## src/rtl/cmp_rr_arbiter.sv

```systemverilog
// ============================================================================
// cmp_rr_arbiter : round-robin arbiter sharing one 8-bit magnitude comparator
// Revision       : 1.0
// ============================================================================
`default_nettype none

module comparator_8bit (
  input  logic [7:0] a,
  input  logic [7:0] b,
  output logic       less,
  output logic       equal,
  output logic       great
);

  assign less  = (a <  b);
  assign equal = (a == b);
  assign great = (a >  b);

endmodule

module cmp_rr_arbiter #(
  parameter int NREQ = 4,
  parameter int ID_W = 2
) (
  input  logic              clk,
  input  logic              rst_n,
  input  logic [NREQ-1:0]   req,
  input  logic [8*NREQ-1:0] a_bus,
  input  logic [8*NREQ-1:0] b_bus,
  output logic [NREQ-1:0]   gnt,
  output logic              busy,
  output logic              rsp_valid,
  input  logic              rsp_ready,
  output logic [ID_W-1:0]   rsp_id,
  output logic              rsp_less,
  output logic              rsp_equal,
  output logic              rsp_great
);

  localparam logic [1:0] IDLE = 2'd0;
  localparam logic [1:0] CMP  = 2'd1;
  localparam logic [1:0] RESP = 2'd2;

  logic [1:0]      r_state;
  logic [ID_W-1:0] r_last;
  logic [7:0]      r_op_a;
  logic [7:0]      r_op_b;
  logic            r_valid;
  logic [ID_W-1:0] r_id;
  logic            r_less;
  logic            r_equal;
  logic            r_great;

  logic [NREQ-1:0] w_gnt;
  logic [ID_W-1:0] w_gnt_idx;
  logic            w_found;
  logic            w_less;
  logic            w_equal;
  logic            w_great;

  // Two passes: indices above the last winner first, then wrap to the rest.
  always_comb begin
    w_gnt     = '0;
    w_gnt_idx = '0;
    w_found   = 1'b0;
    if (r_state == IDLE) begin
      for (int i = 0; i < NREQ; i++) begin
        if (!w_found && req[i] && (ID_W'(i) > r_last)) begin
          w_gnt[i]  = 1'b1;
          w_gnt_idx = ID_W'(i);
          w_found   = 1'b1;
        end
      end
      for (int i = 0; i < NREQ; i++) begin
        if (!w_found && req[i] && (ID_W'(i) <= r_last)) begin
          w_gnt[i]  = 1'b1;
          w_gnt_idx = ID_W'(i);
          w_found   = 1'b1;
        end
      end
    end
  end

  comparator_8bit u_cmp (
    .a     (r_op_a),
    .b     (r_op_b),
    .less  (w_less),
    .equal (w_equal),
    .great (w_great)
  );

  always_ff @(posedge clk or negedge rst_n) begin
    if (!rst_n) begin
      r_state <= IDLE;
      r_last  <= ID_W'(NREQ - 1);
      r_op_a  <= '0;
      r_op_b  <= '0;
      r_valid <= 1'b0;
      r_id    <= '0;
      r_less  <= 1'b0;
      r_equal <= 1'b0;
      r_great <= 1'b0;
    end else begin
      case (r_state)
        IDLE: begin
          if (w_found) begin
            r_op_a  <= a_bus[8*w_gnt_idx +: 8];
            r_op_b  <= b_bus[8*w_gnt_idx +: 8];
            r_id    <= w_gnt_idx;
            r_last  <= w_gnt_idx;
            r_state <= CMP;
          end
        end
        CMP: begin
          r_less  <= w_less;
          r_equal <= w_equal;
          r_great <= w_great;
          r_valid <= 1'b1;
          r_state <= RESP;
        end
        RESP: begin
          if (rsp_ready) begin
            r_valid <= 1'b0;
            r_less  <= 1'b0;
            r_equal <= 1'b0;
            r_great <= 1'b0;
            r_state <= IDLE;
          end
        end
        default: r_state <= IDLE;
      endcase
    end
  end

  // Gate with rst_n so the combinational grant also drops the moment reset asserts.
  assign gnt       = rst_n ? w_gnt : '0;
  assign busy      = (r_state != IDLE);
  assign rsp_valid = r_valid;
  assign rsp_id    = r_id;
  assign rsp_less  = r_less;
  assign rsp_equal = r_equal;
  assign rsp_great = r_great;

endmodule

`default_nettype wire

```

## config.mk

```make
export PLATFORM = asap7
export DESIGN_NAME = cmp_rr_arbiter
export DESIGN_NICKNAME = d
export VERILOG_FILES = /design/src/rtl/cmp_rr_arbiter.sv
export SDC_FILE = /design/constraint.sdc
export NUM_CORES = 1
export LEC_CHECK = 0
export BUFFER_PORTS_ARGS = -buffer_cell BUFx2_ASAP7_75t_R
export CAP_MARGIN = 15
export CORE_MARGIN = 1
export CORE_UTILIZATION = 30
export CORNER = TC
export CTS_CLUSTER_SIZE = 40
export DETAILED_ROUTE_END_ITERATION = 16
export PLACE_DENSITY = 0.51
export SYNTH_ARGS = -nofsm -noshare
export SYNTH_HDL_FRONTEND = slang
export SYNTH_SLANG_ARGS = --single-unit
```

## constraint.sdc

```tcl
# times in ps, capacitances in fF
create_clock -name clk -period 510 [get_ports clk]
set_input_delay 76.5 -clock clk [delete_from_list [all_inputs] [get_ports clk]]
set_output_delay 76.5 -clock clk [all_outputs]
set_load 10 [all_outputs]
```

==> results_dict.tcl <==
set metrics [dict create \
    fmax_mhz 2421 \
    p_sw_share_pct 45.98 \
    synth_common_cells "33 x AO21x1, 32 x AND3x1, 26 x DFFASRHQNx1" \
    path_max_fanout 32 \
    hold-worst-slack_ps 35.56 \
    pwr-share-comb_pct 68.1 \
    design.core.area_um2 96.58 \
    clk_pin_slew_ps 44 \
    worst_slack_ps 96.89 \
    worstMarginPinSlew_ps 203.3 \
    p_total_mw 0.5028 \
    hold_path.class "input pin to asynchronous set/reset pin" \
    avgSynthCellArea_um2 0.1287 \
    num_rows 36 \
    synth-async-reset-ratio_pct 100.0 \
    num_vias 2660 \
    fin_area_um2 37.84 \
    synth_top_area_share_pct 32.86 \
    yosysUniqueCellTypes 33 \
    drv_slew 0 \
    wl_per_cell_um 2.133 \
    status "finished, final reports clean" \
    crit_required_ps 546 \
    dp.cells 395 \
    cts_tree "done" \
    syn2layout_area_growth_pct 26.15 \
    ys_seq_elements 26 \
    yosysWarnings 1 \
    antenna_cells 0 \
    drc 0 \
    crit_path_end_kind "flip-flop" \
    fin_cells 398 \
    drive_gt1_share_pct 39.57 \
    ir_drop_uv 2311 \
    finalCritPeriodShare_pct 81.00 \
    yosysSeqAreaShare_pct 32.86 \
    powerDensity_mw_per_mm2 13290 \
    r2r_setup_slack_ps 97 \
    cp-start-kind "flip-flop" \
    synth_top_area_cell "DFFASRHQNx1" \
    synth_ff_type "DFFASRHQNx1" \
    critPathKind "flip-flop to flip-flop" \
    groute.usage.overall_pct 7.211 \
    nFillCells 536 \
    fin_skew_ps 4.148 \
    reg2reg_to "r_op_b[2]$_DFFE_PN0P_" \
    finalHoldViolCount 0 \
    cts_max_level 1 \
    fin_util_pct 39.18 \
    p_leak_nw 24.27 \
    ioPinCount 82 \
    die_w_um 12.00 \
    clkPwrFrac_pct 4.8 \
    power.switching_mw 0.2312 \
    final_antenna_net_count 0 \
    die-area_um2 144.0 \
    dr.pass1.iters 4 \
    hpwl_um 671.5 \
    setup_viol 0 \
    dp_slack_ps 90.40 \
    cts-root-buf "BUFx2" \
    r2r_start "r_last[0]$_DFFE_PN1P_" \
    fin_tns_setup_ps 0 \
    initial_core_util_pct 31.05 \
    rsz0062_at_grt "no" \
    synth_cells 233 \
    cts_buffer_depth 2 \
    cts_sinks 26 \
    routed_wl_um 849 \
    period_minus_slack_ps 413.1 \
    numCtsBuffers 3 \
    gp_congestion 0.5579 \
    cts_hold_buf 0 \
    relSlewSlack_pct 36.46 \
    fin_nets 399 \
    netlist_top_cells_area "DFFASRHQNx1 33%, AO21x1 9.6%, AND3x1 9.3%" \
    worstSkewPairLatency_ps 50 \
    reg2reg_depth 7 \
    drv_cap 0 \
    syn_area_um2 29.99 \
    p_int_mw 0.2716 \
    overflow 0 \
    grt_start_max_net_pins 33 \
    grt_pass1_wl_mm 1.333 \
    p_seq_share_pct 27.1 \
    grt_pass1_vias 2669 \
    drt-initial-drc-count 108 \
    ctsResizeCount 0 \
    crit_arrival_ps 450 \
    cts_setup_buffers 0 \
    die_h_um 12.00 \
    viasPerCell 6.683 \
    yosysMostFrequentCell "AO21x1" \
    dpl-instance-area_um2 37.62 \
    io_buffer_count 81 \
]
## area by class of cell
cell class                      count  area (um2)  share of cell area (%)
Clock buffer                        3      0.2187                  0.5780
Tie cell                           26       1.137                   3.006
Timing Repair Buffer               84       6.167                   16.30
Multi-Input combinational cell    163       17.20                   45.47
Sequential cell                    26       9.856                   26.05
Tap cell                           72       2.100                   5.549
Inverter                           24       1.152                   3.044
## critical path, cell delays in order, from the launching register on
cell	delay [ps]
DFFASRHQNx1	92
AND2x2	30
AO21x1	18
NAND2x1	27
BUFx3	38
NAND2x1	96
AO221x1	64
OA211x2	27
## routing by layer
layer / wire, um / GRT usage (%) / up-vias
M4: 92 / 2.199 / 52
M7: 0 / 0 / -
M1: - / - / 1019
M3: 375 / 13.41 / 196
M6: 0 / 0 / 0
M5: 52 / 3.002 / 2
M2: 328 / 16.77 / 1391
## cells by family (layout without fill, tap and decap cells)
logic type / Yosys count / after routing / synth area share, %
adders and majority gates: 3 / 3 / 1.313
DFF: 26 / 26 / 32.86
AOI/OAI and AO/OA: 88 / 88 / 33.35
other: 1 / 26 / 0.1458
xor gates and xnor gates: 4 / 4 / 2.139
and+or+nand+nor: 68 / 68 / 20.56
buffers and inverters: 43 / 111 / 9.626
## flip-flops by register name, summed over array words and instances, names as in the netlist
signal / cells
r_op_a: 8
r_op_b: 8
r_last: 2
r_state: 2
rsp_id: 2
rsp_equal: 1
rsp_great: 1
rsp_less: 1
rsp_valid: 1
## worst max path at each step
stage | start | to | slack (ps) | depth (start not counted)
after floorplan | req[3] | r_op_a[0]$_DFFE_PN0P_ | 180 | 9
after global placement | req[3] | r_op_b[2]$_DFFE_PN0P_ | 94 | 8
after detailed placement | req[3] | r_op_b[2]$_DFFE_PN0P_ | 90 | 8
after CTS | r_last[0]$_DFFE_PN1P_ | r_op_b[2]$_DFFE_PN0P_ | 101 | 7
after global routing | r_last[0]$_DFFE_PN1P_ | r_op_b[2]$_DFFE_PN0P_ | 82 | 7
final | r_last[0]$_DFFE_PN1P_ | r_op_b[2]$_DFFE_PN0P_ | 97 | 7
## power groups by stage
stage / sequential [mW] / clock (mW) / combinational, mW
after floorplan: 0.132 / 0 / 0.312
after global placement: 0.139 / 0 / 0.343
after detailed placement: 0.139 / 0 / 0.344
after CTS: 0.136 / 0.0246 / 0.345
after global routing: 0.139 / 0.0264 / 0.360
final: 0.136 / 0.0242 / 0.342
## cell usage in the layout (no fill, tap or decap)
master,n
OR2x2,3
AOI22x1,1
AO22x1,3
XNOR2x2,2
INVx1,23
NAND2x1,15
AO21x1,33
NOR2x1,3
OAI21x1,5
OA211x2,18
INVx8,1
AOI221x1,1
BUFx2,84
AND5x1,1
OA222x2,1
DFFASRHQNx1,26
BUFx3,3
OR5x1,1
OR3x1,4
AND2x2,4
AOI21x1,1
XOR2x2,2
AO221x1,17
AO32x1,1
NAND2x2,2
TIEHIx1,26
OAI22x1,1
MAJx2,3
OA22x2,1
OA21x2,5
AND4x1,3
AND3x1,32
No activity file was read; power rests on OpenSTA's default activity.
